File: src/rtl/mem_port_sequencer.sv
// Shared memory-port sequencer for the multicycle CPU: arbitrates fetch, data and
// exception-vector reads, steps each access through the fixed memory latency.
module mem_port_sequencer #(
   parameter int unsigned MEM_LAT = 1,
   parameter int unsigned CNT_W   = 3
) (
   input  logic       clk,
   input  logic       reset,
   input  logic       fetch_req,
   input  logic       data_req,
   input  logic       data_we,
   input  logic       exc_req,
   input  logic       exc_sel,
   output logic [1:0] iord_control,
   output logic       mem_wr,
   output logic       ir_write,
   output logic       mdr_write,
   output logic       fetch_done,
   output logic       data_done,
   output logic       exc_done,
   output logic       busy
);

   localparam logic [1:0] S_IDLE     = 2'd0;
   localparam logic [1:0] S_ACCESS   = 2'd1;
   localparam logic [1:0] S_WAIT     = 2'd2;
   localparam logic [1:0] S_COMPLETE = 2'd3;

   localparam logic [1:0] SRC_PC  = 2'b00;
   localparam logic [1:0] SRC_ALU = 2'b01;
   localparam logic [1:0] SRC_OVF = 2'b10;
   localparam logic [1:0] SRC_INV = 2'b11;

   localparam logic [CNT_W-1:0] LAT = CNT_W'(MEM_LAT);

   logic [1:0]       state_q, state_d;
   logic [1:0]       src_q, src_d;
   logic             store_q, store_d;
   logic [CNT_W-1:0] cnt_q, cnt_d;

   logic [1:0] iord_d;
   logic       mem_wr_d, ir_write_d, mdr_write_d;
   logic       fetch_done_d, data_done_d, exc_done_d, busy_d;
   logic       is_fetch, is_data, is_exc, in_complete;

   // The latched address-source code doubles as the record of which requester won.
   always_comb begin
      state_d = state_q;
      src_d   = src_q;
      store_d = store_q;
      cnt_d   = cnt_q;
      case (state_q)
         S_IDLE: begin
            if (exc_req) begin
               state_d = S_ACCESS;
               src_d   = exc_sel ? SRC_INV : SRC_OVF;
               store_d = 1'b0;
            end else if (data_req) begin
               state_d = S_ACCESS;
               src_d   = SRC_ALU;
               store_d = data_we;
            end else if (fetch_req) begin
               state_d = S_ACCESS;
               src_d   = SRC_PC;
               store_d = 1'b0;
            end
         end
         S_ACCESS: begin
            cnt_d = LAT;
            if (MEM_LAT == 0) begin
               state_d = S_COMPLETE;
            end else begin
               state_d = S_WAIT;
            end
         end
         S_WAIT: begin
            cnt_d = cnt_q - CNT_W'(1);
            if (cnt_q <= CNT_W'(1)) begin
               state_d = S_COMPLETE;
            end
         end
         S_COMPLETE: begin
            state_d = S_IDLE;
         end
         default: begin
            state_d = S_IDLE;
         end
      endcase
   end

   // Outputs are registered, so they are decoded from the next state and next latch.
   always_comb begin
      is_fetch     = (src_d == SRC_PC);
      is_data      = (src_d == SRC_ALU);
      is_exc       = src_d[1];
      in_complete  = (state_d == S_COMPLETE);
      busy_d       = (state_d != S_IDLE);
      iord_d       = busy_d ? src_d : SRC_PC;
      mem_wr_d     = (state_d == S_ACCESS) && is_data && store_d;
      ir_write_d   = in_complete && is_fetch;
      mdr_write_d  = in_complete && (is_exc || (is_data && !store_d));
      fetch_done_d = in_complete && is_fetch;
      data_done_d  = in_complete && is_data;
      exc_done_d   = in_complete && is_exc;
   end

   always_ff @(posedge clk) begin
      if (reset) begin
         state_q      <= S_IDLE;
         src_q        <= SRC_PC;
         store_q      <= 1'b0;
         cnt_q        <= '0;
         iord_control <= SRC_PC;
         mem_wr       <= 1'b0;
         ir_write     <= 1'b0;
         mdr_write    <= 1'b0;
         fetch_done   <= 1'b0;
         data_done    <= 1'b0;
         exc_done     <= 1'b0;
         busy         <= 1'b0;
      end else begin
         state_q      <= state_d;
         src_q        <= src_d;
         store_q      <= store_d;
         cnt_q        <= cnt_d;
         iord_control <= iord_d;
         mem_wr       <= mem_wr_d;
         ir_write     <= ir_write_d;
         mdr_write    <= mdr_write_d;
         fetch_done   <= fetch_done_d;
         data_done    <= data_done_d;
         exc_done     <= exc_done_d;
         busy         <= busy_d;
      end
   end

endmodule
File: config.mk
export PLATFORM = asap7
export DESIGN_NAME = mem_port_sequencer
export DESIGN_NICKNAME = d
export VERILOG_FILES = /design/src/rtl/mem_port_sequencer.sv
export SDC_FILE = /design/constraint.sdc
export NUM_CORES = 1
export LEC_CHECK = 0
export BUFFER_PORTS_ARGS = -buffer_cell BUFx2_ASAP7_75t_R
export CORE_MARGIN = 1
export CORE_UTILIZATION = 45
export CORNER = BC
export CTS_BUF_LIST = BUFx16f_ASAP7_75t_R
export DETAILED_ROUTE_END_ITERATION = 10
export GPL_TIMING_DRIVEN = 0
export PLACE_DENSITY = 0.76
export SLEW_MARGIN = 20
export SYNTH_ARGS = -nofsm -noshare
export SYNTH_HDL_FRONTEND = slang
export SYNTH_SLANG_ARGS = --single-unit
File: constraint.sdc
# times in ps, capacitances in fF
create_clock -name clk -period 270 [get_ports clk]
set_input_delay 54 -clock clk [delete_from_list [all_inputs] [get_ports clk]]
set_output_delay 54 -clock clk [all_outputs]
set_load 3 [all_outputs]
==> metrics.csv, run 1 <==
metric,value,unit
cts.htree.levels,1,
cts_resized,0,
pin_count,16,
reg2reg_to,fetch_done$_SDFF_PP0_,
hp-start,reset,
stdcell_area,13.60,um2
grt_util_all_layers,4.401,%
dr.pass1.iters,2,
clock_sinks,16,
tritoncts,built,
slowest_stage,DFFHQNx1,
dp_slack,107.1,ps
synthCells,81,
slew_viol_final,0,
post_dp_cell_area,12.58,um2
syn_to_final_growth,28.70,%
min_period_over_period,56.96,%
rr_startpoint,state_q[0]$_SDFF_PP0_,
hpwl,113.7,um
synthesis.area,10.57,um2
timing.critical_path.buf_inv,3,
start_util,47.91,%
ys_types,24,
crit_chain,INVx1 > BUFx2 > BUFx2,
critPathLaunch,fetch_done$_SDFF_PP0_,
fillCellCount,119,
ys_seq_elements,16,
die_area,46.87,um2
endpoint_kind,primary output,
final_core_util,61.67,%
worstMarginPinSlew,31.57,ps
cts_setup_buffers,0,
cap_violations,0,
ant_nets,0,
crit_type,reg2out,
max_freq,6502,MHz
p_leak,8.746,nW
setup_viol,0,
portBuffers,14,
grt_start_max_net_pins,10,
slew_headroom,90.13,%
via_per_inst,4.820,
cp_max_fo,2,
cp_common_cell,BUFx2,
yosysWarnings,1,
fin_crit,153.8,ps
skew,1.498,ps
synth_nets,88,
grt_pass1_wl,265,um
overflow,0,
vias,641,
hold_end,cnt_q[2]$_SDFFE_PP0P_,
setup_ws,116.2,ps
grt_pass1_vias,668,
clockRootBuffer,BUFx16f,
irDropWorstVdd,9.607,mV
rsz0062_at_grt,false,
drt-initial-drc-count,15,
cts.clk_slew.worst_paths,8,ps
cp_top_family,buffers and inverters,
status,completed,
r2r_slack,122,ps
finalHoldViolCount,0,
hp-class,in2reg,
die_x,6.846,um
core-area,22.06,um2
holdBufCountCts,0,
antennaDiodeCount,0,
wire_per_inst,1.090,um
reg2reg_depth,6,
avgSynthCellArea,0.1305,um2
max-clock-path-buffers,2,
route.detailed.drc,0,
required,216,ps
clkLatencyLatePin,28,ps
max_stage_delay,34,ps
power-per-cell-area,31520,nW/um2
cts_buffers,3,
drt-total-wl,145,um
crit_arrival,100,ps
seq_area_frac_synth,44.14,%
drive_above_1_share,42.42,%
place_congestion,0.4653,
finalSetupTns,0,ps
nNetsFinal,107,
min_path_cells,2,
die_y,6.846,um
rows,17,
startpoint_type,register,
==> synth_stat cells (all sizes together) <==
cell type,instances,area share [%]
AND3,3,2.5
OAI21,1,1.1
INV,17,7.2
AND4,1,0.97
OAI22,1,1.4
OA22,1,1.4
AO21,3,2.5
AND2,8,8.3
BUF,4,4.6
OA211,1,1.1
AOI211,1,1.7
OR2,4,4.1
NOR2,4,3.3
XNOR2,1,1.5
OR3,4,3.3
NAND2,2,1.7
DFFHQN,16,44
OA21,4,3.9
AOI21,5,5.5
==> power breakdown <==
| part | total (mW) | switching, mW | internal, mW |
|---|---|---|---|
| registers | 0.138 | 0.0107 | 0.127 |
| clock network | 0.141 | 0.0386 | 0.102 |
| logic | 0.150 | 0.0747 | 0.0753 |
| total | 0.429 | 0.124 | 0.305 |
==> flip-flops by register name, summed over array words and instances (netlist names), 2 cells and up <==
name          count
cnt_q             3
iord_control      2
src_q             2
state_q           2
==> cells in the final DEF (no fill, tap or decap), types with 2 or more instances in the layout <==
cell type  synthesis  routed
AND2x2             5       5
AND2x4             3       3
AND3x1             3       3
AO21x1             3       3
AOI21x1            5       5
BUFx16f            0       3
BUFx2              1      15
BUFx6f             2       2
DFFHQNx1          16      16
INVx1             16      16
INVx2              1       2
NAND2x1            2       2
NOR2x1             4       4
OA21x2             4       4
OR2x2              3       3
OR3x1              4       4
==> worst reg2reg max path, stage delays in order, from the launching register on <==
cell      delay [ps]
DFFHQNx1          38
BUFx6f            17
AND2x4            21
AOI21x1           11
AO21x1            23
OR3x1             22
INVx1              6
==> cell families (layout without fill, tap and decap cells) <==
logic type / Yosys count / after routing / synth area share [%]
AO/OA/AOI/OAI: 17 / 17 / 18.48
XOR/XNOR: 1 / 1 / 1.517
buffers and inverters: 21 / 39 / 11.72
flip-flops: 16 / 16 / 44.14
AND/OR/NAND/NOR: 26 / 26 / 24.14
==> stage by stage <==
| step | total power, mW | hold slack [ps] | std cells |
|---|---|---|---|
| floorplan | 0.2690 | 40.93 | 81 |
| global placement | 0.2888 | 42.93 | 129 |
| detailed placement | 0.2899 | 43.34 | 129 |
| CTS | 0.4305 | 34.51 | 133 |
| global route | 0.4390 | 34.03 | 133 |
| finish | 0.4287 | 33.72 | 133 |
==> layer usage <==
metal	share of wire, %	vias to the layer above	wire [um]	global-route usage (%)
M1	-	287	-	-
M2	37	315	54	8.359
M3	47	28	68	8.186
M4	6.2	11	9	1.630
M5	9.0	0	13	3.590
M6	0	0	0	0
M7	0	-	0	0
==> worst max-delay path by stage <==
stage / endpoint / slack [ps] / cells past startpoint
2_1_floorplan: fetch_done$_SDFF_PP0_ / 126 / 6
3_3_place_gp: fetch_done$_SDFF_PP0_ / 108 / 6
3_5_place_dp: fetch_done$_SDFF_PP0_ / 107 / 6
4_1_cts: ir_write / 116 / 3
5_1_grt: ir_write / 113 / 3
6_report: ir_write / 116 / 3
==> final cells by class <==
cell class	count	area, um2	share of cell area [%]
buffer	4	0.4811	3.537
clock buffer	3	0.9623	7.074
clock inverter	1	0.05832	0.4287
inverter	17	0.7582	5.573
multi-input combinational	44	4.666	34.30
sequential	16	4.666	34.30
tap	34	0.9914	7.288
timing repair buffer	14	1.021	7.503
Note: power is estimated with default switching activity, not from simulation.
==> run 2, diff against run 1 <==
- PLACE_DENSITY: 0.76 -> 0.79
- clock period: 270 -> 127 ps (I/O delays scaled with it)
==> run 2 against run 1 <==
Against the previous run:
- the run now ends with setup timing unresolved
- via count up 6.7%
- sequential power up 110%
- cell area up 4.8%
- sequential share of layout area down 1.6 points
- count of clock-buffer cells in the layout unchanged
- flip-flop and latch count unchanged
- wire length up 5.5%
==> metrics.csv, run 2 (synthesized netlist as in run 1, its figures left out) <==
metric,value,unit,change
layout_commonest_cell,DFFHQNx1,,
cts_buffers,3,,unchanged
clkLatencyLatePin,28,ps,about the same
grt_util_all_layers,4.506,%,was 4.401%
max-clock-path-buffers,2,,unchanged
slowest_stage,DFFHQNx1,,unchanged
route.detailed.drc,0,,unchanged
worstMarginPinSlew,31.47,ps,was 31.57 ps
hp-class,in2reg,,unchanged
setup_viol,11,,was 0
p_leak,9.550,nW,was 8.746 nW
drive_above_1_share,47.17,%,was 42.42%
startpoint_type,register,,unchanged
die_x,6.846,um,unchanged
cap_violations,0,,unchanged
grt_pass1_vias,675,,was 668
crit_arrival,163,ps,was 100 ps
die_area,46.87,um2,unchanged
holdBufCountCts,0,,unchanged
status,"complete, but fails checks",,was completed
rows,17,,unchanged
place_congestion,0.4594,,was 0.4653
cts.clk_slew.worst_paths,7,ps,was 8 ps
overflow,0,,unchanged
finalHoldViolCount,0,,unchanged
die_y,6.846,um,unchanged
violations,setup timing,,
cts.htree.levels,1,,unchanged
setup_ws,-17.86,ps,was 116.2 ps
place.detailed.instances,129,,unchanged
syn_to_final_growth,34.90,%,was 28.70%
tritoncts,built,,unchanged
cp_max_fo,6,,was 2
rsz0062_at_grt,true,,was false
dr.pass1.iters,2,,unchanged
drt-total-wl,153,um,was 145 um
skew,1.254,ps,was 1.498 ps
irDropWorstVdd,22.15,mV,was 9.607 mV
min_period_over_period,114.1,%,
holdWs,5.947,ps,was 33.72 ps
ant_nets,0,,unchanged
fin_crit,144.9,ps,
portBuffers,14,,unchanged
dp_slack,-21.77,ps,was 107.1 ps
crit_type,reg2reg,,was reg2out
power-per-cell-area,66490,nW/um2,was 31520 nW/um2
clockRootBuffer,BUFx16f,,unchanged
required,145,ps,was 216 ps
via_per_inst,4.886,,was 4.820
max_stage_delay,37,ps,was 34 ps
nNetsFinal,114,,was 107
grt_pass1_wl,269,um,was 265 um
vias,684,,was 641
pin_count,16,,unchanged
drt-initial-drc-count,20,,was 15
max_freq,6903,MHz,
antennaDiodeCount,0,,unchanged
largest_reg_flops,3,,unchanged
hpwl,116.9,um,was 113.7 um
final_cell_mix,"16 x DFFHQNx1, 15 x INVx1, 15 x BUFx2",,"was 16 x INVx1, 16 x DFFHQNx1, 15 x BUFx2"
regMostFlops,cnt_q,,unchanged
wire_per_inst,1.093,um,was 1.090 um
slew_headroom,90.16,%,was 90.13%
start_util,47.91,%,unchanged
crit_chain,BUFx6f > AND2x4 > OA21x2 > OAI22x1 > OR3x1 > INVx1,,was INVx1 > BUFx2 > BUFx2
clock_sinks,16,,unchanged
grt_start_max_net_pins,10,,unchanged
stdcell_count,140,,was 133
slew_viol_final,0,,unchanged
core-area,22.06,um2,unchanged
endpoint_kind,register,,was primary output
## run 2: cell count changes in the layout (fill, tap and decap cells not counted)
| cell | previous run | this run |
|---|---|---|
| BUFx3 | 0 | 6 |
| BUFx4f | 1 | 2 |
| INVx1 | 16 | 15 |
| INVx2 | 2 | 3 |
## run 2: where the power goes
part | leakage (nW) | switching (mW) | total, mW | internal, mW
logic | 5.94 | 0.169 | 0.359 | 0.190
registers | 2.60 | 0.0209 | 0.291 | 0.270
clock network | 1.01 | 0.0802 | 0.298 | 0.218
total | 9.55 | 0.270 | 0.948 | 0.678
## run 2: final timing paths
check / endpoint / startpoint / depth (start not counted) / slack [ps]
max: fetch_done$_SDFF_PP0_ / state_q[0]$_SDFF_PP0_ / 6 / -18
min: cnt_q[2]$_SDFFE_PP0P_ / reset / 2 / 6
max reg2reg: fetch_done$_SDFF_PP0_ / state_q[0]$_SDFF_PP0_ / 6 / -18
min reg2reg: cnt_q[0]$_SDFFE_PP0P_ / cnt_q[0]$_SDFFE_PP0P_ / 1 / 43
## run 2: repair_timing
item / 4_1_cts / 5_1_grt
gates cloned: 0 / 0
endpoints found under the setup margin: 8 / 12
hold endpoints to repair: 0 / 0
resized for setup: 1 / 1
setup buffers: 5 / 2
pin swaps: 4 / 6
## run 2: worst max-delay path: cells and delay by family (launching register included)
kind	cells	cell delay, ps
DFF	1	37
and+or+nand+nor	2	41
AOI/OAI and AO/OA	2	33
buffers and inverters	2	23
## run 2: stage by stage
stage	utilization, %	setup TNS [ps]	cell area, um2	total power [mW]
global placement	57.04	-125.9	12.58	0.6135
finish	64.64	-117.9	14.26	0.9480
CTS	63.71	-89.13	14.06	0.9397
global route	64.64	-139.2	14.26	0.9742
floorplan	-	-82.85	10.57	0.5720
detailed placement	57.04	-128.4	12.58	0.6171
## run 2: per-layer routing
layer  track usage, %  vias up  routed length [um]
M1                  -      301                   -
M2              8.121      348                  56
M3              9.168       24                  82
M4              1.973       11                   6
M5              2.802        0                   8
M6                  0        0                   0
M7                  0        -                   0
## run 2: layout make-up
| cell class | count | area [um2] |
|---|---|---|
| clock buffers | 3 | 0.9623 |
| clock inverters | 1 | 0.05832 |
| fillers | 120 | 7.800 |
| well taps | 34 | 0.9914 |
| flip-flops and latches | 16 | 4.666 |
| inverters | 17 | 0.7727 |
| repair buffers | 21 | 1.662 |
| plain buffers | 4 | 0.4811 |
| multi-input cells | 44 | 4.666 |
==> run 3, diff against run 2 <==
- CORE_UTILIZATION: 45 -> 30
- PLACE_DENSITY: 0.79 -> 0.6
==> run 3 against run 2 <==
Against the previous run:
- the run still ends with setup timing unresolved
- clock skew increased by 0.23 ps
- final cell count increased by 6.4%
- clock power about the same
- non-clock buffer count increased by 1
- combinational power increased by 5%
- critical path type unchanged
==> metrics.csv, run 3 (synthesized netlist as in run 1, its figures left out) <==
metric,value,unit,change
status,"complete, but fails checks",,unchanged
violations,setup timing,,unchanged
final_core_util,43.99,%,was 64.64%
grt_util_all_layers,3.580,%,was 4.506%
timing.critical_path.buf_inv,2,,unchanged
largest_reg_flops,3,,unchanged
slew_headroom,90.37,%,was 90.16%
dr.pass1.iters,4,,was 2
drive_above_1_share,48.60,%,was 47.17%
wire_per_inst,1.034,um,was 1.093 um
worstMarginPinSlew,30.82,ps,was 31.47 ps
seq_power_share,30.3,%,was 30.7%
die_x,7.935,um,was 6.846 um
setup_ws,-16.05,ps,was -17.86 ps
max_freq,6991,MHz,was 6903 MHz
rsz0062_at_grt,true,,unchanged
startpoint_type,register,,unchanged
place_congestion,0.4587,,was 0.4594
clockRootBuffer,BUFx16f,,unchanged
slew_viol_final,0,,unchanged
crit_type,reg2reg,,unchanged
p_clk_share,30.8,%,was 31.4%
holdBufCountCts,0,,unchanged
setup_viol,10,,was 11
die_area,62.96,um2,was 46.87 um2
cts.clk_slew.worst_paths,7,ps,about the same
nNetsFinal,115,,was 114
route.detailed.drc,0,,unchanged
drt-initial-drc-count,20,,unchanged
power.switching,0.2750,mW,was 0.2703 mW
fin_crit,143.0,ps,was 144.9 ps
stdcell_count,149,,was 140
cp_top_family,simple AND/OR/NAND/NOR gates,,unchanged
syn_to_final_growth,38.90,%,was 34.90%
endpoint_kind,register,,unchanged
clock_sinks,16,,unchanged
cap_violations,0,,unchanged
cts_buffers,3,,unchanged
finalSetupTns,-103.3,ps,was -117.9 ps
grt_pass1_wl,268,um,was 269 um
tritoncts,built,,unchanged
cp_max_fo,6,,unchanged
ant_nets,0,,unchanged
combPwrFrac,38.9,%,was 37.9%
vias,686,,was 684
regMostFlops,cnt_q,,unchanged
crit_arrival,161,ps,was 163 ps
portBuffers,14,,unchanged
power-per-cell-area,65880,nW/um2,was 66490 nW/um2
hpwl,116.7,um,was 116.9 um
cts.htree.levels,1,,unchanged
fin_total_pwr,0.9673,mW,was 0.9480 mW
pin_count,16,,unchanged
max_stage_delay,37,ps,about the same
wl_m4,17,um,was 6 um
reg2reg_depth,6,,unchanged
r2r_slack,-16,ps,was -18 ps
cp_num_cells,6,,unchanged
rows,21,,was 17
min_path_cells,2,,unchanged
crit_chain,BUFx6f > AND2x4 > OA21x2 > OAI22x1 > OR3x1 > INVx1,,unchanged
drt-total-wl,154,um,was 153 um
max-clock-path-buffers,2,,unchanged
hp-start,reset,,unchanged
die_y,7.935,um,was 6.846 um
layout_commonest_cell,DFFHQNx1,,unchanged
internal_power,0.6923,mW,was 0.6777 mW
antennaDiodeCount,0,,unchanged
reg2reg_to,fetch_done$_SDFF_PP0_,,unchanged
grt_start_max_net_pins,10,,unchanged
wl_m2,48,um,was 56 um
p_leak,9.760,nW,was 9.550 nW
skew,1.482,ps,was 1.254 ps
hold_end,cnt_q[2]$_SDFFE_PP0P_,,unchanged
final_cell_mix,"16 x DFFHQNx1, 15 x INVx1, 15 x BUFx2",,unchanged
via_per_inst,4.604,,was 4.886
switching_share,28.43,%,was 28.51%
irDropWorstVdd,31.98,mV,was 22.15 mV
route.m3.wl,79,um,was 82 um
finalHoldViolCount,0,,unchanged
rr_startpoint,state_q[0]$_SDFF_PP0_,,unchanged
slowest_stage,DFFHQNx1,,unchanged
start_util,31.67,%,was 47.91%
core-area,33.37,um2,was 22.06 um2
hp-class,in2reg,,unchanged
clkLatencyLatePin,28,ps,about the same
overflow,0,,unchanged
min_period_over_period,112.6,%,was 114.1%
required,145,ps,about the same
place.detailed.instances,137,,was 129
grt_pass1_vias,693,,was 675
run 3: cell types whose count changed in the layout (fill, tap and decap cells not counted), sizes merged:
cell / before / now
BUF: 28 / 29
run 3: what timing repair did:
item	in CTS	in global routing
resized for setup	1	4
setup buffers	5	3
pin swaps	3	7
endpoints found under the setup margin	9	12
run 3: power by group through the flow:
stage,clock (mW),sequential (mW),combinational (mW)
6_report,0.298,0.293,0.376
5_1_grt,0.310,0.293,0.392
4_1_cts,0.302,0.293,0.351
3_5_place_dp,0,0.297,0.320
3_3_place_gp,0,0.297,0.319
2_1_floorplan,0,0.295,0.277
run 3: worst max-delay path by stage:
stage / start / to / slack (ps)
final: state_q[0]$_SDFF_PP0_ / fetch_done$_SDFF_PP0_ / -16
after global routing: state_q[0]$_SDFF_PP0_ / fetch_done$_SDFF_PP0_ / -20
after CTS: state_q[0]$_SDFF_PP0_ / fetch_done$_SDFF_PP0_ / -16
after detailed placement: state_q[0]$_SDFF_PP0_ / fetch_done$_SDFF_PP0_ / -21
after global placement: state_q[0]$_SDFF_PP0_ / fetch_done$_SDFF_PP0_ / -21
after floorplan: state_q[0]$_SDFF_PP0_ / fetch_done$_SDFF_PP0_ / -17
run 3: per-layer routing:
| metal | GRT usage (%) | vias to the layer above | share of wire (%) |
|---|---|---|---|
| M1 | - | 303 | - |
| M2 | 5.828 | 340 | 31 |
| M3 | 7.558 | 30 | 51 |
| M4 | 2.273 | 13 | 11 |
| M5 | 1.929 | 0 | 5.8 |
| M6 | 0 | 0 | 0 |
| M7 | 0 | - | 0 |
run 3: final cells by class:
type | count | area (um2)
Multi-Input combinational cell | 44 | 4.680
Clock inverter | 1 | 0.05832
Inverter | 17 | 0.7727
Sequential cell | 16 | 4.666
Timing Repair Buffer | 22 | 1.837
Fill cell | 166 | 18.69
Buffer | 4 | 0.4811
Clock buffer | 3 | 0.9623
Tap cell | 42 | 1.225
run 3: per-stage QoR:
step                setup WS [ps]  instance area [um2]  hold WS [ps]
floorplan                  -16.56                10.57         32.23
global placement           -21.25                12.82         35.05
detailed placement         -20.55                12.82         35.28
CTS                        -16.32                14.29         5.164
global route               -20.43                14.68         5.046
finish                     -16.05                14.68         5.299
